`src/rtl/vending_credit_if.sv`:
```
// vending_credit_if: coin inputs and dispense/change/credit outputs of the vending controller
interface vending_credit_if #(parameter int CREDIT_W = 6);
  logic five;
  logic ten;
  logic cancel;
  logic done;
  logic change;
  logic busy;
  logic [CREDIT_W-1:0] credit;
  modport master (output five, ten, cancel, input done, change, busy, credit);
  modport slave (input five, ten, cancel, output done, change, busy, credit);
endinterface

```
`src/rtl/vending_credit.sv`:
```
// vending_credit: credit-accumulating vending controller with timed dispense, refund and multi-unit change
module vending_credit #(
  parameter int PRICE = 15,
  parameter int COIN_LO = 5,
  parameter int COIN_HI = 10,
  parameter int CHANGE_UNIT = 5,
  parameter int HOLD_CYCLES = 8,
  parameter int CREDIT_W = 6
) (
  input logic clk,
  input logic reset,
  vending_credit_if.slave bus
);
  localparam int CNT_W = HOLD_CYCLES > 1 ? $clog2(HOLD_CYCLES) : 1;
  localparam logic [CNT_W-1:0] HOLD_LAST = CNT_W'(HOLD_CYCLES - 1);
  localparam logic [CREDIT_W:0] PRICE_S = (CREDIT_W+1)'(PRICE);
  localparam logic [CREDIT_W:0] LO_S = (CREDIT_W+1)'(COIN_LO);
  localparam logic [CREDIT_W:0] HI_S = (CREDIT_W+1)'(COIN_HI);
  localparam logic [CREDIT_W-1:0] UNIT = CREDIT_W'(CHANGE_UNIT);
  typedef enum logic [1:0] {COLLECT, VEND, CHANGE} state_t;
  state_t state_q, state_d;
  logic [CREDIT_W-1:0] credit_q, credit_d;
  logic [CNT_W-1:0] cnt_q, cnt_d;
  logic [CREDIT_W:0] sum;
  always_ff @(posedge clk or posedge reset) begin
    if (reset) begin
      state_q <= COLLECT;
      credit_q <= '0;
      cnt_q <= '0;
    end else begin
      state_q <= state_d;
      credit_q <= credit_d;
      cnt_q <= cnt_d;
    end
  end
  // five wins over ten when both arrive; cancel wins over any coin
  always_comb begin
    state_d = state_q;
    credit_d = credit_q;
    cnt_d = cnt_q;
    sum = {1'b0, credit_q} + (bus.five ? LO_S : HI_S);
    case (state_q)
      COLLECT: begin
        if (bus.cancel) begin
          if (credit_q != '0) state_d = CHANGE;
        end else if (bus.five || bus.ten) begin
          if (sum >= PRICE_S) begin
            state_d = VEND;
            credit_d = CREDIT_W'(sum - PRICE_S);
            cnt_d = '0;
          end else begin
            credit_d = sum[CREDIT_W-1:0];
          end
        end
      end
      VEND: begin
        cnt_d = cnt_q + 1'b1;
        if (cnt_q == HOLD_LAST) begin
          state_d = credit_q >= UNIT ? CHANGE : COLLECT;
          credit_d = credit_q >= UNIT ? credit_q : '0;
        end
      end
      CHANGE: begin
        state_d = credit_q <= UNIT ? COLLECT : CHANGE;
        credit_d = credit_q <= UNIT ? '0 : credit_q - UNIT;
      end
      default: begin
        state_d = COLLECT;
        credit_d = '0;
      end
    endcase
  end
  assign bus.done = state_q == VEND;
  assign bus.change = state_q == CHANGE;
  assign bus.busy = state_q != COLLECT;
  assign bus.credit = credit_q;
endmodule
```
`src/flat_wrapper.sv`:
```
// flat-port wrapper written by rule: the top's interface ports become plain ports
module vending_credit_flat 
#(
  parameter int PRICE = 15,
  parameter int COIN_LO = 5,
  parameter int COIN_HI = 10,
  parameter int CHANGE_UNIT = 5,
  parameter int HOLD_CYCLES = 8,
  parameter int CREDIT_W = 6
)
  (clk, reset, bus_five, bus_ten, bus_cancel, bus_done, bus_change, bus_busy, bus_credit);
  vending_credit_if #(.CREDIT_W(CREDIT_W)) bus_i ();
  input logic clk;
  input logic reset;
  input wire logic [$bits(bus_i.five)-1:0] bus_five;
  input wire logic [$bits(bus_i.ten)-1:0] bus_ten;
  input wire logic [$bits(bus_i.cancel)-1:0] bus_cancel;
  output wire logic [$bits(bus_i.done)-1:0] bus_done;
  output wire logic [$bits(bus_i.change)-1:0] bus_change;
  output wire logic [$bits(bus_i.busy)-1:0] bus_busy;
  output wire logic [$bits(bus_i.credit)-1:0] bus_credit;
  assign bus_i.five = bus_five;
  assign bus_i.ten = bus_ten;
  assign bus_i.cancel = bus_cancel;
  assign bus_done = bus_i.done;
  assign bus_change = bus_i.change;
  assign bus_busy = bus_i.busy;
  assign bus_credit = bus_i.credit;
  vending_credit #(.PRICE(PRICE), .COIN_LO(COIN_LO), .COIN_HI(COIN_HI), .CHANGE_UNIT(CHANGE_UNIT), .HOLD_CYCLES(HOLD_CYCLES), .CREDIT_W(CREDIT_W)) u_core (.clk(clk), .reset(reset), .bus(bus_i));
endmodule
```
`config.mk`:
```
export PLATFORM = asap7
export DESIGN_NAME = vending_credit_flat
export DESIGN_NICKNAME = d
export VERILOG_FILES = /design/src/rtl/vending_credit_if.sv /design/src/rtl/vending_credit.sv /design/src/flat_wrapper.sv
export SDC_FILE = /design/constraint.sdc
export NUM_CORES = 1
export LEC_CHECK = 0
export ABC_AREA = 1
export BUFFER_PORTS_ARGS = -buffer_cell BUFx4_ASAP7_75t_R
export CORE_MARGIN = 1
export CORE_UTILIZATION = 53
export CORNER = BC
export CTS_CLUSTER_DIAMETER = 50
export DETAILED_ROUTE_END_ITERATION = 10
export PLACE_DENSITY_LB_ADDON = 0.08
export SYNTH_ARGS = -nofsm -noshare
export SYNTH_HDL_FRONTEND = slang
export SYNTH_SLANG_ARGS = --single-unit
```
`constraint.sdc`:
```
# times in ps, capacitances in fF
create_clock -name clk -period 230 [get_ports clk]
set_clock_uncertainty 15 [all_clocks]
set_input_delay 46 -clock clk [delete_from_list [all_inputs] [get_ports clk]]
set_output_delay 46 -clock clk [all_outputs]
set_load 0.5 [all_outputs]
```
`asap7_excerpts/config.mk`:
```
# Some lines of asap7/config.mk
# The design's config.mk overrides what is set with ?=.
export DONT_USE_CELLS          = *x1p*_ASAP7* *xp*_ASAP7*
export DONT_USE_CELLS          += SDF* ICG*
export IO_PLACER_H             ?= M4
export IO_PLACER_V             ?= M5
export PLACE_DENSITY ?= 0.60
export MIN_ROUTING_LAYER       ?= M2
export MIN_CLK_ROUTING_LAYER   ?= M4
export MAX_ROUTING_LAYER       ?= M7
```
`asap7_excerpts/tech.lef`:
```
# Some lines of asap7/lef/asap7_tech_1x_201209.lef
LAYER M2
  TYPE ROUTING ;
  DIRECTION HORIZONTAL ;
  WIDTH 0.018 ;
  PITCH 0.045 0.036 ;
END M2
LAYER M3
  TYPE ROUTING ;
  DIRECTION VERTICAL ;
  PITCH 0.036 ;
  WIDTH 0.018 ;
END M3
LAYER M4
  TYPE ROUTING ;
  DIRECTION HORIZONTAL ;
  PITCH 0.048 ;
  WIDTH 0.024 ;
END M4
LAYER M5
  TYPE ROUTING ;
  DIRECTION VERTICAL ;
  PITCH 0.048 ;
  WIDTH 0.024 ;
END M5
LAYER M6
  TYPE ROUTING ;
  DIRECTION HORIZONTAL ;
  PITCH 0.064 ;
  WIDTH 0.032 ;
END M6
LAYER M7
  TYPE ROUTING ;
  DIRECTION VERTICAL ;
  PITCH 0.064 ;
  WIDTH 0.032 ;
  TYPE ROUTING ;
  DIRECTION VERTICAL ;
END M7
# Some lines of asap7/lef/asap7sc7p5t_28_R_1x_220121a.lef
SITE asap7sc7p5t
  CLASS CORE ;
  SIZE 0.054 BY 0.270 ;
END asap7sc7p5t
```
`asap7_excerpts/setRC.tcl`:
```
# Some lines of asap7/setRC.tcl
# kohm/um and fF/um, for estimates until the routed wires are extracted.
set_layer_rc -layer M2 -resistance 4.62311E-02 -capacitance 1.84542E-01
set_layer_rc -layer M3 -resistance 3.63251E-02 -capacitance 1.53955E-01
set_layer_rc -layer M4 -resistance 2.03083E-02 -capacitance 1.89434E-01
set_layer_rc -layer M5 -resistance 1.93005E-02 -capacitance 1.71593E-01
set_layer_rc -layer M6 -resistance 1.18619E-02 -capacitance 1.76146E-01
set_layer_rc -layer M7 -resistance 1.25311E-02 -capacitance 1.47030E-01
set_wire_rc -signal -resistance 3.23151E-02 -capacitance 1.73323E-01
set_wire_rc -clock -resistance 5.13971E-02 -capacitance 1.44549E-01
```
`asap7_excerpts/cells.lib`:
```
/* Parts of the Liberty data used for synthesis and timing (excerpt, values as in the source). It
   holds, for a selection of cell families, the type with the most instances after synthesis of the
   first run. Some cells of the worst setup path after synthesis of the first run are included.
   Delay tables are given for some arcs of that path, cut to the rows and columns near its slews and
   loads. Units and nominal conditions, the same in each file, are given once. Other cells,
   attributes and tables are omitted. */
/* asap7/lib/NLDM/asap7sc7p5t_AO_RVT_FF_nldm_211120.lib.gz */
library (asap7sc7p5t_AO_RVT_FF_nldm_211120) {
  delay_model : table_lookup;
  capacitive_load_unit (1,ff);
  leakage_power_unit : "1pW";
  time_unit : "1ps";
  voltage_unit : "1V";
  nom_temperature : 0;
  nom_voltage : 0.77;
  operating_conditions (PVT_0P77V_0C) {
    process : 1;
    temperature : 0;
    voltage : 0.77;
  }
  cell (AOI21x1_ASAP7_75t_R) {
    area : 0.11664;
    leakage_power () {
      value : 80.7926;
    }
    pin (Y) {
      direction : output;
      function : "(!A1 * !B) + (!A2 * !B)";
    }
    pin (A1) {
      direction : input;
      capacitance : 1.23979;
    }
    pin (A2) {
      direction : input;
      capacitance : 1.08977;
    }
    pin (B) {
      direction : input;
      capacitance : 1.24162;
    }
  }
}
/* asap7/lib/NLDM/asap7sc7p5t_INVBUF_RVT_FF_nldm_220122.lib.gz */
library (asap7sc7p5t_INVBUF_RVT_FF_nldm_211120) {
  lu_table_template (delay_template_7x7_x1) {
    variable_1 : input_net_transition;
    variable_2 : total_output_net_capacitance;
  }
  cell (INVx1_ASAP7_75t_R) {
    area : 0.04374;
    leakage_power () {
      value : 32.6162;
    }
    pin (Y) {
      direction : output;
      function : "!A";
    }
    pin (A) {
      direction : input;
      capacitance : 0.683716;
    }
  }
  cell (INVx2_ASAP7_75t_R) {
    area : 0.05832;
    pin (Y) {
      direction : output;
      function : "!A";
      timing () {
        related_pin : "A";
        timing_sense : negative_unate;
        timing_type : combinational;
        cell_fall (delay_template_7x7_x1) {
          index_1 ("10, 20, 40");
          index_2 ("1.44, 2.88");
          values ( \
            "5.5889, 7.70026", \
            "7.02784, 9.84565", \
            "8.81972, 12.6278" \
          );
        }
      }
    }
    pin (A) {
      direction : input;
      capacitance : 1.32045;
    }
  }
}
/* asap7/lib/NLDM/asap7sc7p5t_OA_RVT_FF_nldm_211120.lib.gz */
library (asap7sc7p5t_OA_RVT_FF_nldm_211120) {
  lu_table_template (delay_template_7x7_x1) {
    variable_1 : input_net_transition;
    variable_2 : total_output_net_capacitance;
  }
  cell (OAI21x1_ASAP7_75t_R) {
    area : 0.11664;
    leakage_power () {
      value : 91.5746;
    }
    pin (Y) {
      direction : output;
      function : "(!A1 * !A2) + (!B)";
      timing () {
        related_pin : "A2";
        timing_sense : negative_unate;
        timing_type : combinational;
        cell_rise (delay_template_7x7_x1) {
          index_1 ("5, 10, 20, 40, 80");
          index_2 ("0.72, 1.44, 2.88, 5.76");
          values ( \
            "7.62249, 9.5004, 13.1941, 20.5259", \
            "8.79694, 10.7015, 14.4116, 21.754", \
            "10.6223, 12.7978, 16.8088, 24.1873", \
            "13.2696, 15.9262, 20.5735, 28.794", \
            "17.2274, 20.5181, 26.2519, 36.0986" \
          );
        }
      }
    }
    pin (A1) {
      direction : input;
      capacitance : 1.23921;
    }
    pin (A2) {
      direction : input;
      capacitance : 1.07892;
    }
    pin (B) {
      direction : input;
      capacitance : 1.37889;
    }
  }
}
/* asap7/lib/NLDM/asap7sc7p5t_SIMPLE_RVT_FF_nldm_211120.lib.gz */
library (asap7sc7p5t_SIMPLE_RVT_FF_nldm_250407) {
  lu_table_template (delay_template_7x7) {
    variable_1 : input_net_transition;
    variable_2 : total_output_net_capacitance;
  }
  cell (NAND2x2_ASAP7_75t_R) {
    area : 0.1458;
    pin (Y) {
      direction : output;
      function : "(!A) + (!B)";
      timing () {
        related_pin : "A";
        timing_sense : negative_unate;
        timing_type : combinational;
        cell_rise (delay_template_7x7) {
          index_1 ("10, 20, 40");
          index_2 ("1.44, 2.88, 5.76");
          values ( \
            "9.34862, 11.3785, 15.3199", \
            "12.2252, 14.6549, 18.7669", \
            "16.3774, 19.5022, 24.8643" \
          );
        }
      }
    }
    pin (A) {
      direction : input;
      capacitance : 2.09909;
    }
    pin (B) {
      direction : input;
      capacitance : 2.22176;
    }
  }
  cell (XOR2x2_ASAP7_75t_R) {
    area : 0.16038;
    pin (Y) {
      direction : output;
      function : "(A * !B) + (!A * B)";
      timing () {
        related_pin : "A";
        timing_sense : non_unate;
        timing_type : combinational;
        cell_rise (delay_template_7x7) {
          index_1 ("20, 40");
          index_2 ("1.44, 2.88, 5.76");
          values ( \
            "27.5547, 30.1879, 34.6614", \
            "31.3886, 34.001, 38.463" \
          );
        }
      }
    }
    pin (A) {
      direction : input;
      capacitance : 0.995826;
    }
    pin (B) {
      direction : input;
      capacitance : 1.08174;
    }
  }
}
/* asap7/lib/NLDM/asap7sc7p5t_SEQ_RVT_FF_nldm_220123.lib */
library (asap7sc7p5t_SEQ_RVT_FF_nldm_220123) {
  lu_table_template (delay_template_7x7) {
    variable_1 : input_net_transition;
    variable_2 : total_output_net_capacitance;
  }
  cell (DFFASRHQNx1_ASAP7_75t_R) {
    area : 0.37908;
    pin (QN) {
      direction : output;
      function : "IQN";
      timing () {
        related_pin : "CLK";
        timing_sense : non_unate;
        timing_type : rising_edge;
        cell_fall (delay_template_7x7) {
          index_1 ("5, 10");
          index_2 ("2.88, 5.76");
          values ( \
            "46.7566, 56.3899", \
            "48.2945, 57.9249" \
          );
        }
      }
    }
    pin (CLK) {
      direction : input;
      capacitance : 0.503152;
    }
    pin (D) {
      direction : input;
      capacitance : 0.623429;
    }
    pin (RESETN) {
      direction : input;
      capacitance : 0.802909;
    }
    pin (SETN) {
      direction : input;
      capacitance : 1.16446;
    }
    ff (IQN,IQNN) {
      clear : "!SETN";
      clocked_on : "CLK";
      next_state : "!D";
      preset : "!RESETN";
    }
  }
}
```
## Cells and area after synthesis of the first run, for the excerpt's cell types

Instances and area:

| cell type | count | total area (um^2) |
|---|---|---|
| AOI21x1 | 17 | 1.983 |
| INVx1 | 16 | 0.700 |
| OAI21x1 | 13 | 1.516 |
| DFFASRHQNx1 | 11 | 4.170 |
| XOR2x2 | 6 | 0.962 |
| INVx2 | 5 | 0.292 |
| NAND2x2 | 4 | 0.583 |
| other types (25) | 81 | 8.456 |
| total | 153 | 18.662 |

## Slew, load and delay along the worst setup path after synthesis of the first run

Ideal clock, no wire load.

- Path kind: register -> register
- Clock arrival at the launching flip-flop: 0.0 ps

Arcs:

| cell type | pins | transitions | slew at the input (ps) | load (fF) | arc delay (ps) | output arrival (ps) |
|---|---|---|---|---|---|---|
| DFFASRHQNx1 | CLK to QN | rise to fall | 0.0 | 5.18 | 52.9 | 52.9 |
| XOR2x2 | A to Y | fall to rise | 37.7 | 1.70 | 31.4 | 84.3 |
| XOR2x1 | A to Y | rise to rise | 10.2 | 4.76 | 25.2 | 109.6 |
| INVx2 | A to Y | rise to fall | 33.2 | 2.04 | 9.6 | 119.2 |
| NAND2x2 | A to Y | fall to rise | 11.9 | 2.32 | 11.2 | 130.4 |
| OAI21x1 | A2 to Y | rise to fall | 13.1 | 6.89 | 20.2 | 150.6 |
| OAI21x1 | A2 to Y | fall to rise | 35.3 | 3.30 | 20.9 | 171.5 |
| NAND2x2 | B to Y | rise to fall | 28.5 | 3.37 | 11.8 | 183.3 |
| OAI21x1 | A2 to Y | fall to rise | 15.5 | 0.62 | 9.5 | 192.9 |

- Arrival time: 192.9 ps
- Required time: 199.7 ps
- Setup slack: 6.8 ps

==> results by group, run 1 <==
Status
  • Status: finished, final reports clean

Clock tree
  • CTS max path bufs: 2
  • Worst skew pair latency: 30 ps
  • CTS tree: built
  • CTS H-Tree Depth: 1
  • Number of CTS-inserted buffers: 3
  • Clock Pin Slew Worst Setup and Hold Paths: 16 ps
  • Clk sink count: 11
  • Hold buffers post-CTS: 0
  • Root Driver: BUFx2

Synth
  • Sequential-to-total area share from yosys stat: 22.34%
  • Top post-synthesis cells by area: DFFASRHQNx1 (22%), AOI21x1 (11%), OAI21x1 (8.1%)
  • Syn Inst Count: 153
  • Synth cell count leaders: AOI21x1 (17), INVx1 (16), NOR2x1 (13), OAI21x1 (13), DFFASRHQNx1 (11)
  • Most common cell in the netlist: AOI21x1
  • Cell taking the most area after synthesis: DFFASRHQNx1
  • Yosys reg bits: 11
  • Synth Flop Type: DFFASRHQNx1
  • Synth cell types: 32
  • Yosys top cell area share: 22.34%
  • Ys async rst share: 100.0%
  • Avg Inst Size Synth: 0.1220 um2
  • Mapped Area: 18.66 um2
  • Ys Warns: 1

Critical path
  • Worst-path cell chain: BUFx3 > AND2x2 > INVx1 > BUFx3 > BUFx4
  • Critical path required time: 169 ps
  • Critical Setup Path Class: flop to primary output
  • Arrival @ worst endpoint: 162 ps
  • Crit Path Max Fanout: 5
  • Max incr delay on CP: 44 ps
  • Worst setup SP type: flop
  • Slowest library cell on the worst path: DFFASRHQNx1
  • Worst setup EP type: primary output
  • CP Buf/Inv Count: 4
  • Top cell by count, worst path: BUFx3
  • Top Family by Delay on Critical Path: buffers and inverters

Route
  • Final WL: 342 um
  • First-pass detailed-route iteration total: 2
  • ANT nets after route: 0
  • Iteration-0 DRC Markers: 27
  • M3 WL: 193 um
  • Drc violations: 0
  • Wire per inst: 1.437 um
  • M2 WL: 121 um
  • Total number of vias: 1332
  • Uppermost layer routed: M5
  • WL M4: 18 um
  • Vias per inst: 5.597

Place
  • Port bufs: 13
  • Placer Congestion: 0.5010
  • HPWL after DPL: 291.4 um
  • Area post-placement: 22.74 um2

Global routing
  • Gr ovfl total: 0
  • Pin count of the biggest net entering global routing: 12
  • Gr usage total: 7.559%
  • Via count of the first global-routing pass: 1390
  • First-pass GRT wire length: 586 um

Floorplanning
  • Io pins: 14
  • Area of the core: 33.37 um2
  • Die Ht: 7.933 um
  • Starting density of the core: 55.92%
  • Die width: 7.933 um
  • # rows: 21
  • Die area: 62.93 um2

Finish
  • Share of post-route cells with drive strength above 1: 41.33%
  • Ant diodes: 0
  • Area delta synth->final: 25.47%
  • Layout Nets: 202
  • Post-route cell area: 23.42 um2

STA
  • Worst slew pin tran: 70.96 ps
  • Fmax: 4486 MHz
  • Rel. slew slack: 77.82%
  • RSZ-0062 raised after global routing: no
  • Count of pins over their slew limit: 0
  • Final setup viols: 0
  • Fin. Hold Viols: 0
  • Final period util: 96.92%
  • Tmin final: 222.9 ps

Job
  • Max-cap violation count: 0

Hold path
  • Worst hold path class: input port to async pin
## metal layers
metal | vias to the layer above | GRT usage (%)
M4 | 8 | 1.309
M7 | - | 0
M3 | 37 | 17.34
M6 | 0 | 0
M2 | 725 | 15.06
M1 | 562 | -
M5 | 0 | 2.714
## per-stage QoR
stage                     instances  util (%)  TNS [ps]  worst slack (ps)  hold slack (ps)
final                           238     70.16         0             7.090            20.30
after global routing            238     70.16         0            0.7552            21.07
after CTS                       235     69.03         0             1.661            20.00
after detailed placement        231     68.15    -21.09            -4.909            25.72
after global placement          231     68.15    -6.261            -2.130            24.90
after floorplan                 163         -         0             6.842            23.61
## what timing repair did
item | 4_1_cts | 5_1_grt
setup buffers | 0 | 3
gates resized for setup | 0 | 0
setup endpoints to repair | 0 | 8
endpoints found under the hold margin | 0 | 0
## placed cells by master, fill, tap and decap left out, drive strengths merged
master / count
TIEHI: 11
AO21: 7
AND2: 11
NAND2: 13
AOI21: 17
XOR2: 7
OR3: 2
NAND3: 2
XNOR2: 5
INV: 24
AOI211: 1
NOR2: 16
OA21: 4
AOI22: 1
DFFASRHQN: 11
OAI21: 13
OA211: 1
NOR3: 1
OR2: 1
AND3: 8
BUF: 39
OAI22: 1
## cells by family after synthesis
logic type                after synthesis  synth area share [%]
and+or+nand+nor                        54                 28.98
AOI/OAI and AO/OA                      45                 27.34
buffers and inverters                  30                 10.63
xor gates and xnor gates               12                 10.47
DFF                                    11                 22.34
other                                   1                0.2344
## registers in the layout (all words and copies together) (netlist names)
signal and count:
u_core.bus.credit 6, u_core.cnt_q 3, u_core.state_q 2
## worst register-to-register path: cells and delay by family (launching register included)
kind	cells	stage delay (ps)
AO/OA/AOI/OAI	4	62
XOR/XNOR	1	27
buffers and inverters	1	20
flip-flops	1	44
AND/OR/NAND/NOR	4	40
## final cells by class
class | instances | area, um2
flip-flops and latches | 11 | 4.170
repair buffers | 35 | 3.543
multi-input cells | 111 | 12.47
clock buffers | 4 | 0.2916
well taps | 42 | 1.225
inverters | 24 | 1.239
fillers | 204 | 9.958
tie cells | 11 | 0.4811
## worst paths after layout
kind	from	to	slack (ps)	depth (start not counted)
worst min register to register	u_core.cnt_q[2]	u_core.cnt_q[2]	26	1
min in group clk	u_core.cnt_q[2]	u_core.cnt_q[2]	26	1
worst min-delay path	reset	u_core.bus.credit[2]	20	2
max in group asynchronous	reset	u_core.bus.credit[4]	167	2
worst max register to register	u_core.bus.credit[1]	u_core.bus.credit[3]	8	10
worst max-delay path	u_core.state_q[1]	bus_busy	7	5
Power of run 1 is left out: the tool's default activity adds up to more than one toggle a clock period on the data nets, which glitch-free logic cannot reach.
==> run 2: changes to the inputs <==
--- a/config.mk
+++ b/config.mk
@@ -12,6 +12,7 @@
 export CORNER = BC
 export CTS_CLUSTER_DIAMETER = 50
 export DETAILED_ROUTE_END_ITERATION = 10
+export MAX_ROUTING_LAYER = M5
 export PLACE_DENSITY_LB_ADDON = 0.08
 export SYNTH_ARGS = -nofsm -noshare
 export SYNTH_HDL_FRONTEND = slang
==> run 2 against run 1 <==
Worst setup slack got worse by 1.6 ps. Clock-buffer cell count is the same. Via count increased by 0.45%. Critical path type unchanged. Global-route usage is 2.1 points higher. Cell count did not move. Largest cell class unchanged.
==> results by group, run 2 (synthesized netlist as in run 1, its figures left out) <==
Status
  • Status: finished, final reports clean

Floorplanning
  • Io pins: 14 (unchanged)
  • Die Ht: 7.933 um (unchanged)
  • Die width: 7.933 um (unchanged)
  • Die area: 62.93 um2 (unchanged)
  • Area of the core: 33.37 um2 (unchanged)
  • # rows: 21 (unchanged)
  • Starting density of the core: 55.92% (unchanged)

Clock tree
  • Clk sink count: 11 (unchanged)
  • Number of CTS-inserted buffers: 3 (unchanged)
  • CTS max path bufs: 2 (unchanged)
  • Root Driver: BUFx2
  • CTS tree: built
  • Hold buffers post-CTS: 0 (unchanged)
  • Worst skew pair latency: 30 ps (about the same)
  • CTS H-Tree Depth: 1 (unchanged)
  • CTS resizes: 0 (unchanged)
  • Clock Pin Slew Worst Setup and Hold Paths: 17 ps (+2 ps)

Route
  • Total number of vias: 1338 (+0.45%)
  • Iteration-0 DRC Markers: 37 (+37%)
  • ANT nets after route: 0 (unchanged)
  • M3 WL: 186 um (-3.6%)
  • WL M4: 15 um (-17%)
  • M2 WL: 122 um (+0.83%)
  • Wire per inst: 1.403 um (-2.3%)
  • Drc violations: 0 (unchanged)
  • Vias per inst: 5.622 (+0.45%)
  • Final WL: 334 um (-2.3%)
  • First-pass detailed-route iteration total: 2 (unchanged)

Global routing
  • Via count of the first global-routing pass: 1372 (-1.3%)
  • Pin count of the biggest net entering global routing: 12 (unchanged)
  • First-pass GRT wire length: 579 um (-1.2%)
  • Gr usage total: 9.686% (+2.1 points)
  • Gr ovfl total: 0 (unchanged)

Finish
  • Layout Cells excl Fill: 238 (unchanged)
  • Area delta synth->final: 25.47% (unchanged)
  • Layout Nets: 202 (unchanged)
  • Most frequent cells in the layout: AOI21x1 (17), BUFx3 (17), INVx1 (16)
  • Max FFs per register: 6 (unchanged)
  • Share of post-route cells with drive strength above 1: 41.33% (unchanged)
  • Ant diodes: 0 (unchanged)

STA
  • Tmin final: 224.5 ps (+1.567 ps)
  • Final setup viols: 0 (unchanged)
  • Worst slew pin tran: 68.17 ps (-2.791 ps)
  • Fmax: 4455 MHz (-0.70%)
  • Rel. slew slack: 78.70% (+0.87 points)
  • Fin. Hold Viols: 0 (unchanged)
  • Count of pins over their slew limit: 0 (unchanged)
  • Final period util: 97.60% (+0.68 points)
  • RSZ-0062 raised after global routing: no
  • Minimum hold slack: 18.98 ps (-1.313 ps)

Critical path
  • Worst setup EP type: primary output
  • Arrival @ worst endpoint: 163 ps (+2 ps)
  • Critical Setup Path Class: flop to primary output
  • Critical path required time: 169 ps (about the same)
  • Crit Path Max Fanout: 5 (unchanged)
  • Worst setup SP type: flop

Place
  • HPWL after DPL: 291.2 um (about the same)
  • Placed cells: 231 (unchanged)
  • Placer Congestion: 0.5530 (+10%)
  • Port bufs: 13 (unchanged)

Job
  • Max-cap violation count: 0 (unchanged)

Hold path
  • Worst hold path class: input port to async pin
[run 2: final timing paths]
path                                        end            startpoint  cells after the start  slack, ps
hold / removal             u_core.bus.credit[3]                 reset                      2         19
hold reg to reg                 u_core.cnt_q[2]       u_core.cnt_q[2]                      1         26
setup reg to reg           u_core.bus.credit[3]  u_core.bus.credit[1]                     10          9
setup / recovery                       bus_busy     u_core.state_q[1]                      5          6
max in group asynchronous       u_core.cnt_q[2]                 reset                      2        168
min in group clk                u_core.cnt_q[2]       u_core.cnt_q[2]                      1         26
[run 2: area by class of cell]
cell class | instances | area, um2
clock buffers | 4 | 0.2916
inverters | 24 | 1.239
well taps | 42 | 1.225
repair buffers | 35 | 3.543
fillers | 202 | 9.958
flip-flops and latches | 11 | 4.170
multi-input cells | 111 | 12.47
tie cells | 11 | 0.4811
[run 2: per-layer routing]
| layer | track usage (%) | share of wire (%) |
|---|---|---|
| M6 | - | 0 |
| M3 | 17.12 | 56 |
| M4 | 0.9642 | 4.5 |
| M7 | - | 0 |
| M5 | 2.500 | 2.7 |
| M2 | 15.04 | 37 |
[run 2: through the flow]
step           util, %  TNS [ps]  instance area (um2)  setup slack, ps
2_1_floorplan        -         0                19.10            6.842
3_3_place_gp     68.15    -6.561                22.74           -2.209
3_5_place_dp     68.15    -23.47                22.74           -5.730
4_1_cts          69.03         0                23.04            2.164
5_1_grt          70.16         0                23.42           0.8821
6_report         70.16         0                23.42            5.523
[run 2: critical path: stages, from the launching register on]
cell and delay [ps]:
DFFASRHQNx1 45, BUFx3 18, AND2x2 24, INVx1 10
BUFx3 17, BUFx4 18
[run 2: timing repair]
item                       4_1_cts  5_1_grt
setup buffers                    0        3
hold endpoints to repair         0        0
setup endpoints to repair        0        8
Power of run 2 is left out for the same reason.
==> run 3: changes to the inputs <==
--- a/config.mk
+++ b/config.mk
@@ -8,7 +8,7 @@
 export ABC_AREA = 1
 export BUFFER_PORTS_ARGS = -buffer_cell BUFx4_ASAP7_75t_R
 export CORE_MARGIN = 1
-export CORE_UTILIZATION = 53
+export CORE_UTILIZATION = 58
 export CORNER = BC
 export CTS_CLUSTER_DIAMETER = 50
 export DETAILED_ROUTE_END_ITERATION = 10
==> constraint.sdc (replaced) <==
# times in ps, capacitances in fF
create_clock -name clk -period 280 [get_ports clk]
set_clock_uncertainty 15 [all_clocks]
set_input_delay 56 -clock clk [delete_from_list [all_inputs] [get_ports clk]]
set_output_delay 56 -clock clk [all_outputs]
set_load 0.5 [all_outputs]
==> run 3 against run 2 <==
Utilization decreased by 0.45 points. Die area fell by 6.5%. Critical path depth increased by 4. Clock-buffer cell count stayed put. Worst hold slack better by 6.2 ps. Register-to-register slack improved by 19 ps. Via count decreased by 2.1%. Largest cell class unchanged. Highest routed layer unchanged.
==> results by group, run 3 (synthesized netlist as in run 1, its figures left out) <==
Hold path
  • Worst hold path class: flop to flop

Clock tree
  • CTS resizes: 0 (unchanged)
  • Hold buffers post-CTS: 0 (unchanged)
  • Clock Pin Slew Worst Setup and Hold Paths: 15 ps (-2 ps)
  • Post-CTS setup buffers: 0 (unchanged)
  • CTS tree: built
  • Root Driver: BUFx2
  • Worst skew pair latency: 30 ps (about the same)
  • CTS max path bufs: 2 (unchanged)
  • CTS H-Tree Depth: 1 (unchanged)
  • Clk sink count: 11 (unchanged)
  • Number of CTS-inserted buffers: 3 (unchanged)

Place
  • Port bufs: 13 (unchanged)
  • Area post-placement: 20.85 um2 (-8.3%)
  • HPWL after DPL: 264.4 um (-9.2%)
  • Placer Congestion: 0.5044 (-8.8%)

STA
  • Fmax: 3974 MHz
  • Setup_tns: 0 ps (unchanged)
  • RSZ-0062 raised after global routing: no
  • Rel. slew slack: 75.37% (-3.3 points)
  • Final period util: 89.87%
  • Fin. Hold Viols: 0 (unchanged)
  • Worst slew pin tran: 78.81 ps (+10.64 ps)
  • Tmin final: 251.6 ps
  • Final setup viols: 0 (unchanged)
  • Count of pins over their slew limit: 0 (unchanged)

Global routing
  • Most Used Layer, Global Route: M2
  • First-pass GRT wire length: 531 um (-8.3%)
  • GR Layer Usage M4: 2.261% (+1.3 points)
  • Via count of the first global-routing pass: 1249 (-9.0%)
  • Gr usage total: 9.103% (-0.58 points)
  • M2 Use GR: 15.47% (+0.44 points)
  • GR Layer Usage M3: 14.68% (-2.4 points)
  • Pin count of the biggest net entering global routing: 12 (unchanged)
  • Gr ovfl total: 0 (unchanged)

Route
  • ANT nets after route: 0 (unchanged)
  • Drc violations: 0 (unchanged)
  • Vias per inst: 6.121 (+8.9%)
  • M3 WL: 163 um (-12%)
  • Wire per inst: 1.467 um (+4.6%)
  • Total number of vias: 1310 (-2.1%)
  • M2 WL: 122 um (unchanged)
  • WL M4: 20 um (+33%)
  • Final WL: 314 um (-6.0%)
  • First-pass detailed-route iteration total: 2 (unchanged)
  • Iteration-0 DRC Markers: 12 (-68%)

Floorplanning
  • # rows: 20 (-4.8%)
  • Starting density of the core: 61.54% (+5.6 points)
  • Die Ht: 7.672 um (-3.3%)
  • Io pins: 14 (unchanged)
  • Die width: 7.672 um (-3.3%)
  • Die area: 58.86 um2 (-6.5%)
  • Area of the core: 30.33 um2 (-9.1%)

Critical path
  • Top cell by count, worst path: NOR2x1
  • Critical path required time: 283 ps (+114 ps)
  • Worst-path cell chain: NOR2x1 > NOR2x1 > NOR2x1 > XOR2x2 > OAI21x1 > NOR2x2 > OAI21x1 > NAND2x1 > AOI21x1
  • Arrival @ worst endpoint: 254 ps (+91 ps)
  • Max incr delay on CP: 74 ps (+30 ps)
  • Crit Path Max Fanout: 8 (+3)
  • Critical Setup Path Class: flop to flop
  • Worst setup SP type: flop
  • Top Family by Delay on Critical Path: simple AND/OR/NAND/NOR gates
  • Worst setup EP type: flop
  • Slowest library cell on the worst path: DFFASRHQNx1
  • CP Buf/Inv Count: 0 (-4)

Finish
  • Area delta synth->final: 13.28%
  • Ant diodes: 0 (unchanged)
  • Post-route cell area: 21.14 um2 (-9.7%)
  • Layout Nets: 180 (-11%)
  • Most frequent cells in the layout: AOI21x1 (17), INVx1 (16), OAI21x1 (13), NOR2x1 (13), BUFx4 (13)
  • Most common cell after layout, fill and taps aside: AOI21x1
  • Share of post-route cells with drive strength above 1: 33.91% (-7.4 points)
  • Final design utilization: 69.71% (-0.45 points)
  • Max FFs per register: 6 (unchanged)

Job
  • Max-cap violation count: 0 (unchanged)

Status
  • Status: finished, final reports clean
run 3: cell types whose count changed in the layout (fill, tap and decap cells not counted), sizes merged:
cell,delta
BUF,-22
run 3: cell type report:
cell class / instances / area, um2
Clock buffer: 4 / 0.2916
Tie cell: 11 / 0.4811
Fill cell: 190 / 9.185
Inverter: 24 / 1.239
Timing Repair Buffer: 13 / 1.327
Multi-Input combinational cell: 111 / 12.47
Sequential cell: 11 / 4.170
Tap cell: 40 / 1.166
run 3: through the flow:
step | worst slack, ps | hold slack (ps) | instances
final | 28.36 | 25.21 | 214
after floorplan | 56.69 | 23.61 | 163
after detailed placement | 21.87 | 25.43 | 210
after CTS | 28.40 | 25.53 | 214
after global placement | 25.89 | 24.75 | 210
after global routing | 19.21 | 27.31 | 214
run 3: path summary, 6_finish.rpt:
path	depth (start not counted)	slack [ps]	from	to
max	9	28	u_core.bus.credit[1]	u_core.bus.credit[3]
min	1	25	u_core.cnt_q[2]	u_core.cnt_q[2]
max reg2reg	9	28	u_core.bus.credit[1]	u_core.bus.credit[3]
min reg2reg	1	25	u_core.cnt_q[2]	u_core.cnt_q[2]
max in group asynchronous	2	208	reset	u_core.cnt_q[1]
min in group asynchronous	2	29	reset	u_core.cnt_q[0]
run 3: worst reg2reg max path, stage by stage (launching register included):
cell         delay [ps]
DFFASRHQNx1          74
NOR2x1               26
NOR2x1               13
NOR2x1               14
XOR2x2               25
OAI21x1              27
NOR2x2               15
OAI21x1              12
NAND2x1               9
AOI21x1              10
run 3: per-layer routing:
layer  vias to the layer above  share of wire [%]
M2                         732                 39
M5                           0                2.5
M1                         517                  -
M4                          12                6.4
M3                          49                 52
M6                           0                  0
M7                           -                  0
Power of run 3 is left out for the same reason.
